[src/rtl/lstm_pkg.sv]
// Shared LSTM accelerator constants and the memory loader state encoding.
package lstm_pkg;

   localparam int LSTM_DWIDTH  = 16;
   localparam int LSTM_MEMSIZE = 1024;

   typedef enum logic [1:0] {
      ST_IDLE  = 2'd0,
      ST_LOAD  = 2'd1,
      ST_READ  = 2'd2,
      ST_DRAIN = 2'd3
   } loader_state_t;

endpackage

[src/rtl/mem_loader_out_fifo2.sv]
// Two-entry FIFO used as the skid buffer between the memory read port and the output stream.
module out_fifo2 #(
   parameter int WIDTH = 17
) (
   input  logic             clk,
   input  logic             xrst,
   input  logic             i_push,
   input  logic [WIDTH-1:0] i_data,
   input  logic             i_pop,
   output logic [1:0]       o_count,
   output logic [WIDTH-1:0] o_head
);

   logic [WIDTH-1:0] r_slot [2];
   logic             r_wrPtr;
   logic             r_rdPtr;
   logic [1:0]       r_count;
   logic             w_doPush;
   logic             w_doPop;

   assign w_doPop  = i_pop && (r_count != 2'd0);
   assign w_doPush = i_push && ((r_count != 2'd2) || w_doPop);
   assign o_count  = r_count;
   assign o_head   = r_slot[r_rdPtr];

   // Simultaneous push and pop leaves the occupancy unchanged.
   always_ff @(posedge clk or negedge xrst) begin
      if (!xrst) begin
         for (int i = 0; i < 2; i++) r_slot[i] <= '0;
         r_wrPtr <= 1'b0;
         r_rdPtr <= 1'b0;
         r_count <= 2'd0;
      end else begin
         if (w_doPush) begin
            r_slot[r_wrPtr] <= i_data;
            r_wrPtr         <= ~r_wrPtr;
         end
         if (w_doPop) r_rdPtr <= ~r_rdPtr;
         case ({w_doPush, w_doPop})
            2'b10:   r_count <= r_count + 2'd1;
            2'b01:   r_count <= r_count - 2'd1;
            default: r_count <= r_count;
         endcase
      end
   end

endmodule

[src/rtl/mem_loader.sv]
// Loads an input word stream into an attached single-port memory and streams
// memory regions back out through a 2-entry skid buffer.
module mem_loader
   import lstm_pkg::*;
#(
   parameter int DWIDTH  = LSTM_DWIDTH,
   parameter int MEMSIZE = LSTM_MEMSIZE,
   parameter int AWIDTH  = $clog2(MEMSIZE)
) (
   input  logic              clk,
   input  logic              xrst,
   input  logic              load_start,
   input  logic [AWIDTH-1:0] load_base,
   input  logic [AWIDTH:0]   load_len,
   input  logic              in_valid,
   input  logic [DWIDTH-1:0] in_data,
   output logic              in_ready,
   input  logic              read_start,
   input  logic [AWIDTH-1:0] read_base,
   input  logic [AWIDTH:0]   read_len,
   output logic              out_valid,
   output logic [DWIDTH-1:0] out_data,
   output logic              out_last,
   input  logic              out_ready,
   output logic              mem_we,
   output logic [AWIDTH-1:0] mem_addr,
   output logic [DWIDTH-1:0] mem_wdata,
   input  logic [DWIDTH-1:0] mem_rdata,
   output logic              busy
);

   localparam logic [AWIDTH-1:0] LAST_ADDR = AWIDTH'(MEMSIZE - 1);
   localparam logic [AWIDTH:0]   LEN_ONE   = (AWIDTH + 1)'(1);

   loader_state_t     r_state;
   logic [AWIDTH-1:0] r_wrAddr;
   logic [AWIDTH-1:0] r_rdAddr;
   logic [AWIDTH:0]   r_wrRemain;
   logic [AWIDTH:0]   r_rdRemain;
   logic [AWIDTH-1:0] r_addrHold;
   logic [DWIDTH-1:0] r_wdataHold;
   logic              r_inFlight;
   logic              r_inFlightLast;

   logic              w_write;
   logic              w_issue;
   logic              w_pop;
   logic [1:0]        w_count;
   logic [1:0]        w_occAfterPop;
   logic [DWIDTH:0]   w_head;

   function automatic logic [AWIDTH-1:0] nextAddr(input logic [AWIDTH-1:0] a);
      return (a == LAST_ADDR) ? '0 : a + 1'b1;
   endfunction

   assign busy      = (r_state != ST_IDLE);
   assign in_ready  = (r_state == ST_LOAD);
   assign w_write   = in_ready && in_valid;
   assign out_valid = (w_count != 2'd0);
   assign w_pop     = out_valid && out_ready;

   // Counting the word leaving this cycle as already gone keeps the stream bubble-free
   // while occupancy plus in-flight reads never exceeds the two FIFO slots.
   assign w_occAfterPop = w_count - {1'b0, w_pop};
   assign w_issue       = (r_state == ST_READ) && ((w_occAfterPop + {1'b0, r_inFlight}) < 2'd2);

   assign mem_we    = w_write;
   assign mem_addr  = w_write ? r_wrAddr : (w_issue ? r_rdAddr : r_addrHold);
   assign mem_wdata = w_write ? in_data : r_wdataHold;
   assign out_data  = w_head[DWIDTH-1:0];
   assign out_last  = out_valid && w_head[DWIDTH];

   always_ff @(posedge clk or negedge xrst) begin
      if (!xrst) begin
         r_state    <= ST_IDLE;
         r_wrAddr   <= '0;
         r_rdAddr   <= '0;
         r_wrRemain <= '0;
         r_rdRemain <= '0;
      end else begin
         case (r_state)
            ST_IDLE: begin
               // A load command masks a same-cycle read, even when the load is zero-length.
               if (load_start) begin
                  if (load_len != '0) begin
                     r_state    <= ST_LOAD;
                     r_wrAddr   <= load_base;
                     r_wrRemain <= load_len;
                  end
               end else if (read_start && (read_len != '0)) begin
                  r_state    <= ST_READ;
                  r_rdAddr   <= read_base;
                  r_rdRemain <= read_len;
               end
            end
            ST_LOAD: begin
               if (w_write) begin
                  r_wrAddr   <= nextAddr(r_wrAddr);
                  r_wrRemain <= r_wrRemain - 1'b1;
                  if (r_wrRemain == LEN_ONE) r_state <= ST_IDLE;
               end
            end
            ST_READ: begin
               if (w_issue) begin
                  r_rdAddr   <= nextAddr(r_rdAddr);
                  r_rdRemain <= r_rdRemain - 1'b1;
                  if (r_rdRemain == LEN_ONE) r_state <= ST_DRAIN;
               end
            end
            ST_DRAIN: begin
               if ((w_count == 2'd0) && !r_inFlight) r_state <= ST_IDLE;
            end
            default: r_state <= ST_IDLE;
         endcase
      end
   end

   always_ff @(posedge clk or negedge xrst) begin
      if (!xrst) begin
         r_inFlight     <= 1'b0;
         r_inFlightLast <= 1'b0;
         r_addrHold     <= '0;
         r_wdataHold    <= '0;
      end else begin
         r_inFlight     <= w_issue;
         r_inFlightLast <= w_issue && (r_rdRemain == LEN_ONE);
         r_addrHold     <= mem_addr;
         r_wdataHold    <= mem_wdata;
      end
   end

   out_fifo2 #(
      .WIDTH(DWIDTH + 1)
   ) u_outFifo (
      .clk    (clk),
      .xrst   (xrst),
      .i_push (r_inFlight),
      .i_data ({r_inFlightLast, mem_rdata}),
      .i_pop  (w_pop),
      .o_count(w_count),
      .o_head (w_head)
   );

endmodule

[config.mk]
export PLATFORM = ihp-sg13g2
export DESIGN_NAME = mem_loader
export DESIGN_NICKNAME = d
export VERILOG_FILES = /design/src/rtl/lstm_pkg.sv /design/src/rtl/mem_loader_out_fifo2.sv /design/src/rtl/mem_loader.sv
export SDC_FILE = /design/constraint.sdc
export NUM_CORES = 1
export LEC_CHECK = 0
export ABC_CLOCK_PERIOD_IN_PS = 1200
export BUFFER_PORTS_ARGS = -buffer_cell sg13g2_buf_2
export CAP_MARGIN = 20
export CORE_UTILIZATION = 50
export DETAILED_ROUTE_END_ITERATION = 10
export HOLD_SLACK_MARGIN = 0.08
export PLACE_DENSITY_LB_ADDON = 0.15
export SLEW_MARGIN = 20
export SYNTH_ARGS = -nofsm -noshare
export SYNTH_HDL_FRONTEND = slang
export SYNTH_SLANG_ARGS = --single-unit
[constraint.sdc]
create_clock -name clk -period 1.2 [get_ports clk]
set_input_delay 0.06 -clock clk [delete_from_list [all_inputs] [get_ports clk]]
set_output_delay 0.06 -clock clk [all_outputs]
set_load 0.01 [all_outputs]
# After elaboration in Yosys (flattened, before gate mapping)
# Index checks and enable logic that the tools add are counted.
# op_classes
addsub	8
order_cmp	4
eq_ne	21
n_mux	37
bitwise_logic	4
reduce_logical	24
# op_table
operator	n
$mux W10	10
$mux W17	4
$mux W11	6
$pmux W11 S2	2
$pmux W10 S2	2
$bwmux W34	1
$eq A11 B1 Y1 const B	2
$reduce_bool A11 Y1	2
$sub A11 B1 Y11 const B	2
$add A10 B1 Y10 const B	2
$eq A10 B10 Y1 const B	2
$demux W17 S1	1
$mux W16	1
$mux W2	8
$ne A2 B2 Y1 const B	7
$logic_and A1 B1 Y1	10
$reduce_bool A2 Y1	5
$pmux W2 S4	1
$reduce_and A4 Y1	2
$reduce_and A7 Y1	1
$eq A2 B2 Y1 const B	3
$ne A2 B1 Y1 const B	3
$ne A3 B3 Y1 const B	2
$eq A2 B1 Y1 const B	2
other kinds (13)	17
# word_totals
regBits	110
in_bits	80
output_inout_bits	47
word_cells	112

# Logic depth before layout (Yosys ltp)
# Gate-level depths: netlist of run 1.
# logic_depth
word_depth	8
mapped_depth	9
ltp_nobuf	6

# Modules after synthesis
# From an unflattened synthesis of run 1, not the netlist that was laid out.
# unflattened
cells_unflattened	647
hier_area_um2	11351.4
# by_module_without_submodules
mod	instances	cells_each	area_per_inst_um2	seq_area_each_um2
mem_loader	1	451	7586.5	3527.2
out_fifo2	1	196	3764.8	1861.6

# Least setup slack after synthesis of run 1
# Ideal clock, no wire load.
# synth_timing
path_kind	reg2reg
from	reg r_inFlight
to	reg r_addrHold[1]
setup_time_ns	0.132
arrival_time_ns	1.050
required_ns	1.068
path_slack_ns	0.018
path_stages_with_launch	8
path_buffers	2
synth_period_minus_slack_ns	1.182
cell_sequence	dfrbpq_1 > nor2b_1 > mux2_1 > a21o_1 > buf_4 > buf_8 > mux2_1 > mux2_1
# synth_via
elab_chain_cells	5
# synth_lines
element	line_no	rtl
from (decl)	mem_loader.sv:42	logic r_inFlight;
from (signal assigned)	mem_loader.sv:125	r_inFlight <= w_issue;
$add A2 B1 Y2	mem_loader.sv:65	assign w_issue = (r_state == ST_READ) && ((w_occAfterPop + {1'b0, r_inFlight}) < 2'd2);
$lt A2 B2 Y1	mem_loader.sv:65	
$logic_and A1 B1 Y1	mem_loader.sv:65	
$mux W10 (2 in series)	mem_loader.sv:68	assign mem_addr = w_write ? r_wrAddr : (w_issue ? r_rdAddr : r_addrHold);
via mem_addr[1]	mem_loader.sv:26	output logic [AWIDTH-1:0] mem_addr,
to (signal assigned)	mem_loader.sv:127	r_addrHold <= mem_addr;
to (decl)	mem_loader.sv:40	logic [AWIDTH-1:0] r_addrHold;
# The timed path passes the listed nets, and every way through them passes these cells.
# A chain may end at the register's enable or synchronous reset.

# Worst setup path in the final report of run 1
# layout_timing
from	reg r_inFlight
to	out mem_addr[2]
# layout_via
elab_chain_cells	5
# layout_lines
element	line_no
$add A2 B1 Y2	mem_loader.sv:65
$lt A2 B2 Y1	mem_loader.sv:65
$logic_and A1 B1 Y1	mem_loader.sv:65
$mux W10 (2 in series)	mem_loader.sv:68
to (decl)	mem_loader.sv:26
# No other way between the ends.

==> results.toml, run 1 <==
[route]
vias_per_cell = 6.26
firstDrtPassIters = 5
routedWlPerCell_microns = 28.5
vias = 5578
wl_microns = 25400
wl_metal3_microns = 10200
drc = 0
drtIter0Drc = 392
ant_nets = 0
wl_metal4_microns = 1290
routedLengthmetal2_microns = 13900

[worst_setup_path]
critPathMaxFanout = 8
r2r_cells = 9
arrival_ps = 1410
cp_slowest_cell = "dfrbpq_2"
reg2reg_from = "r_state[0]"
critPathMaxStageDelay_ps = 190
cpMostUsedCell = "mux2_1"
endpoint = "mem_addr[2]"
critPathCaptureType = "output port"
r2r_slack_ps = -120
path_cells = "nor2b_2 -> mux2_1 -> a21o_2 -> buf_8 -> mux2_1 -> mux2_1 -> buf_2"
crit_required_ps = 1140
path_class = "reg -> out"
cp-startpoint = "r_inFlight"
worst_setup_path_start_kind = "flop"
r2r_end = "r_wrRemain[8]"

[pwr]
power_frac_seq_pct = 45.6
power_leakage_nw = 488
power_frac_comb_pct = 37.3
vdd_drop_max_mv = 16.3
p_int_mw = 13.0
p_sw_mw = 4.89
p_per_area_nw_per_um2 = 1210
p_clk_share_pct = 17.1
switching_share_pct = 27.3

[finish]
areaGrowthSynthToFinish_pct = 41.9
nets = 971
fillers = 796
final_util_pct = 73.4
drive_above_1_share_pct = 24.4
antenna_cells = 0

[floorplan]
tap-cell-count = 0
rows = 37
boundaryPins = 127
dieArea_sq_um = 32200
dieHeight_microns = 179
core_sq_um = 20100
die_w_microns = 179
initial_core_util_pct = 51.7

[sta]
drv_fanout = 1
rsz0062_at_grt = "yes"
whs_ps = 78.2
setup_slack_ps = -266
setup_violations = 69
hold_violations = 0
slew_headroom_pct = 90.3
fmax_mhz = 682
report.final.slew_viol_count = 0
timing.final.crit_share_pct = 122
fin_crit_ps = 1470
skew_ps = 5.59
worst_slew_pin_slew_ps = 244

[global_routing]
track_usage_pct = 10.2
grt_overflow = 0
grt_pass1_wl_microns = 37900
antenna_found_initial = 0
grt_max_degree = 17
grt_pass1_vias = 5657

[outcome]
violations = "max-fanout violations, negative setup slack"
status = "complete, but fails checks"

[clock_network]
cts-root-buf = "buf_8"
clockBufferDepth = 2
cts_max_level = 4
cts_buffers = 17
cts_tree = "done"
cts.clk_slew.worst_paths_ps = 30
clk_latency_ps = 300
clock-sinks = 110

[worst_hold_path]
worstHoldStart = "out_ready"
hold_path.class = "in -> reg"

[logic_synthesis]
ys_ff_latch = 110
syn_nets = 647
ys_seq_area_share_pct = 51.7
netlist_area_sq_um = 10400
syn_inst = 567
yosysWarnings = 1
syn_area_per_cell_sq_um = 18.4
netlist-cell-type-count = 32

[place]
portBuffers = 126
finalWeightedCongestion = 0.515
dp.final_hpwl_microns = 17300

[flow_run]
cap_violations = 0
[timing repair]
action	4_1_cts	5_1_grt
resized for setup	32	48
hold buffers	80	0
hold endpoints to repair	96	0
pin swaps	2	27
endpoints found under the setup margin	61	120
setup buffers	23	24
[synth_stat cells, drive strengths merged]
library cell  count  area [sq um]
nor3             13           125
nand3b            5          63.5
and4              1          14.5
or3               1          12.7
nand2b           16           145
o21ai            81           735
or2               5          45.4
inv              41           225
mux2             88          1600
a221oi            1          14.5
buf              44           484
a21o             11           140
nand2            27           196
and2              6          54.4
and3              3          38.1
nor2             15           112
a22oi            32           347
or4               4          58.1
nand3            30           272
nand4             5          54.4
nor4             10           120
a21oi            14           127
dfrbpq          110          5390
xnor2             2          29.0
nor2b             2          18.1
[power by group through the flow]
stage                     sequential (mW)  combinational, mW  clock, mW
final                                8.15               6.67       3.05
after global routing                 8.29               7.24       3.21
after CTS                            8.10               6.04       3.07
after detailed placement             8.15               5.38          0
after global placement               8.09               5.21          0
after floorplan                      7.85               3.75          0
[layout by cell type (no fill, tap or decap), types with 6 or more instances in the layout]
cell and count:
a21o_1 10, a21oi_1 9, a22oi_1 32, buf_1 98
buf_16 18, buf_2 143, buf_8 23, dfrbpq_1 106
dlygate4sd3_1 79, inv_1 41, mux2_1 87, nand2_1 24
nand2b_1 15, nand3_1 30, nor2_1 12, nor3_1 12
nor4_1 6, o21ai_1 81
[layer usage]
layer	up-vias	global-route usage [%]	share of wire, %
Metal1	2748	-	-
Metal2	2609	27.1	55
Metal3	221	14.8	40
Metal4	0	0.323	5.1
Metal5	-	0	0
[worst min path at each step]
stage,cells after the start,to
2_1_floorplan,0,r_addrHold[0]
3_3_place_gp,2,u_outFifo.r_slot[28]
3_5_place_dp,2,u_outFifo.r_slot[25]
4_1_cts,5,r_state[0]
5_1_grt,5,r_state[0]
6_report,4,u_outFifo.o_count[0]
[logic make-up (layout without fill, tap and decap cells)]
family | after synthesis | in the layout | synth area share [%]
and+or+nand+nor | 143 | 143 | 12.8
AOI/OAI and AO/OA | 139 | 139 | 13.1
DFF | 110 | 110 | 51.7
muxes | 88 | 88 | 15.3
buffers and inverters | 85 | 409 | 6.81
xor gates and xnor gates | 2 | 2 | 0.279
[worst max-delay path: cells and delay by family, from the launching register on]
kind / cells / cell delay, ps
AOI/OAI and AO/OA: 1 / 180
buffers and inverters: 2 / 190
DFF: 1 / 190
muxes: 3 / 430
and+or+nand+nor: 1 / 120
[cell type report]
| class | instances | area [sq um] | area share (%) |
|---|---|---|---|
| Sequential cell | 110 | 5400 | 36.5 |
| Multi-Input combinational cell | 372 | 4410 | 29.9 |
| Timing Repair Buffer | 349 | 3980 | 26.9 |
| Clock buffer | 17 | 749 | 5.07 |
| Inverter | 41 | 230 | 1.56 |
| Clock inverter | 2 | 10.9 | 0.0737 |
[flip-flops by register name, summed over array words and instances, names as in the netlist]
name / cells
u_outFifo.r_slot: 34
r_wdataHold: 16
r_inFlight: 1
r_inFlightLast: 1
r_state: 2
r_rdAddr: 10
r_wrAddr: 10
r_rdRemain: 11
u_outFifo.r_rdPtr: 1
u_outFifo.o_count: 2
r_wrRemain: 11
u_outFifo.r_wrPtr: 1
r_addrHold: 10
[metrics by stage]
stage | instances | power [mW] | setup WS (ps) | area [sq um] | setup TNS (ps)
global route | 891 | 18.7 | -349 | 14800 | -10620
global placement | 746 | 13.3 | 24.7 | 11900 | 0
CTS | 869 | 17.2 | -271 | 14300 | -2990
detailed placement | 747 | 13.5 | -47.0 | 11900 | -1020
floorplan | 567 | 11.6 | 18.0 | 10400 | 0
finish | 891 | 17.9 | -266 | 14800 | -6090
Note: power is estimated with default switching activity, not from simulation.
==> run 2: changes to the inputs <==
Settings changed: ABC_AREA set to 1, CAP_MARGIN 20 to unset, HOLD_SLACK_MARGIN 0.08 to unset.
==> results.toml, run 2 <==
[logic_synthesis]
syn_area_per_cell_sq_um = 15.1
syn_nets = 765
synth-main-ff-cell = "dfrbpq_1"
yosysTopAreaCell = "dfrbpq_1"
netlist_area_sq_um = 10400
netlist-cell-type-count = 28
syn_inst = 685
yosysWarnings = 1
yosys-top-cells-count = "nand2_1 (122), dfrbpq_1 (110), o21ai_1 (87)"
ys_top_cells_by_area = "dfrbpq_1 (52%), nand2_1 (8.5%), o21ai_1 (7.6%)"
ys_seq_area_share_pct = 52.0
ys_ff_latch = 110
yosysMostFrequentCell = "nand2_1"
synth_top_area_share_pct = 52.0

[worst_setup_path]
critPathMaxStageDelay_ps = 210
reg2reg_from = "u_outFifo.o_count[0]"
critPathMaxFanout = 8
r2r_end = "r_state[1]"
path_class = "reg -> out"
cp_slowest_cell = "dfrbpq_2"
path_cells = "nand4_1 -> nand3_1 -> nand2_2 -> inv_2 -> buf_8 -> a21oi_2 -> a22oi_1 -> buf_2"
r2r_cells = 13
worst_setup_path_start_kind = "flop"
crit_required_ps = 1140
path_buf_inv = 3
critPathCaptureType = "output port"
cp_top_family = "simple AND/OR/NAND/NOR gates"
r2r_slack_ps = -150
arrival_ps = 1350

[floorplan]
initial_core_util_pct = 51.6
boundaryPins = 127
die_w_microns = 179
rows = 37
dieHeight_microns = 179
core_sq_um = 20100
dieArea_sq_um = 32000
tap-cell-count = 0

[route]
routedWlPerCell_microns = 23.7
drtIter0Drc = 244
ant_nets = 0
vias = 5523
drc = 0
wl_microns = 22700
vias_per_cell = 5.77
firstDrtPassIters = 4

[sta]
setup_slack_ps = -208
report.final.slew_viol_count = 0
rsz0062_at_grt = "yes"
fin_crit_ps = 1410
slew_headroom_pct = 91.2
worst_slew_pin_slew_ps = 221
whs_ps = 9.09
skew_ps = 5.48
fmax_mhz = 710
timing.final.crit_share_pct = 117
setup_violations = 25
drv_fanout = 1
hold_violations = 0

[clock_network]
cts.clk_slew.worst_paths_ps = 30
clock-sinks = 110
clockBufferDepth = 2
cts-root-buf = "buf_8"
cts_tree = "done"
cts_max_level = 4
clk_latency_ps = 290
cts_buffers = 17

[finish]
fillers = 925
layout_common_cells = "buf_2 (143), nand2_1 (109), dfrbpq_1 (105), o21ai_1 (87), inv_1 (82)"
multi_input_area_sq_um = 4330
largest_reg_flops = 34
instances_no_fill = 958
areaGrowthSynthToFinish_pct = 35.7
layout_commonest_cell = "buf_2"
nets = 1038
top_regs = "u_outFifo.r_slot (34), r_wdataHold (16)"
drive_above_1_share_pct = 24.7
largest-register = "u_outFifo.r_slot"
final_util_pct = 70.1
seq_area_sq_um = 5400
antenna_cells = 0

[global_routing]
grt_overflow = 0
grt_max_degree = 17
grt_pass1_vias = 5602
antenna_found_initial = 0
track_usage_pct = 9.36
grt_pass1_wl_microns = 35100

[pwr]
p_clk_share_pct = 17.7
power_leakage_nw = 490
p_sw_mw = 4.84
fin_total_pwr_mw = 17.1
power_frac_comb_pct = 35.7
power_frac_seq_pct = 46.6
p_int_mw = 12.3
p_per_area_nw_per_um2 = 1220
vdd_drop_max_mv = 17.3
switching_share_pct = 28.3

[flow_run]
cap_violations = 0

[place]
portBuffers = 126
finalWeightedCongestion = 0.536
dp.final_hpwl_microns = 16500
dp_slack_ps = -87.1
placed_cells = 867

[worst_hold_path]
whs_endpoint = "r_wrRemain[9]"
worstHoldStart = "load_len[9]"
whs_path_depth = 3
hold_path.class = "in -> reg"

[outcome]
violations = "max-fanout violations, negative setup slack"
status = "complete, but fails checks"
run 2: worst min-delay path: stages:
cell and delay (ps):
buf_2 60, nor2_1 70, o21ai_1 70
run 2: power groups by stage:
stage	clock network (mW)	logic, mW	registers [mW]
floorplan	0	3.29	7.77
global placement	0	5.05	7.93
detailed placement	0	5.20	7.98
CTS	3.08	5.67	7.95
global route	3.20	6.74	8.11
finish	3.03	6.11	7.98
run 2: through the flow:
| stage | TNS (ps) | instance area, sq um |
|---|---|---|
| finish | -2100 | 14100 |
| global route | -5010 | 14100 |
| CTS | -2810 | 13700 |
| detailed placement | -268 | 12000 |
| global placement | 0 | 12000 |
| floorplan | 0 | 10400 |
run 2: what timing repair did:
item / 4_1_cts / 5_1_grt
hold buffers: 37 / 0
endpoints found under the hold margin: 53 / 0
setup buffers: 22 / 20
pin swaps: 12 / 14
setup endpoints to repair: 32 / 83
resized for setup: 34 / 47
run 2: area by class of cell:
| class | count | share of cell area (%) |
|---|---|---|
| Inverter | 88 | 3.56 |
| Sequential cell | 110 | 38.4 |
| Clock inverter | 2 | 0.0774 |
| Timing Repair Buffer | 285 | 21.9 |
| Multi-Input combinational cell | 456 | 30.8 |
| Clock buffer | 17 | 5.33 |
run 2: how the worst max path moves through the flow:
stage / from / endpoint / slack [ps] / cells after the start
floorplan: r_inFlight / r_addrHold[1] / 170 / 7
global placement: r_inFlight / mem_addr[1] / 40 / 9
detailed placement: r_inFlight / mem_addr[4] / -90 / 9
CTS: r_inFlight / mem_addr[4] / -170 / 9
global route: r_inFlight / mem_addr[4] / -280 / 8
finish: r_inFlight / mem_addr[4] / -210 / 8
run 2: logic make-up after synthesis:
logic type	after synthesis	share of synthesized area [%]
simple gates	271	21.0
compound gates	148	13.3
buf+inv	119	7.39
flops	110	52.0
mux	32	5.60
xor+xnor	5	0.700
run 2: per-layer routing:
metal / track usage (%) / part of all wire, % / routed length (microns) / vias up
Metal5: 0 / 0 / 0 / -
Metal4: 0.492 / 4.0 / 901 / 0
Metal3: 13.8 / 41 / 9390 / 153
Metal2: 24.4 / 55 / 12400 / 2503
Metal1: - / - / - / 2867
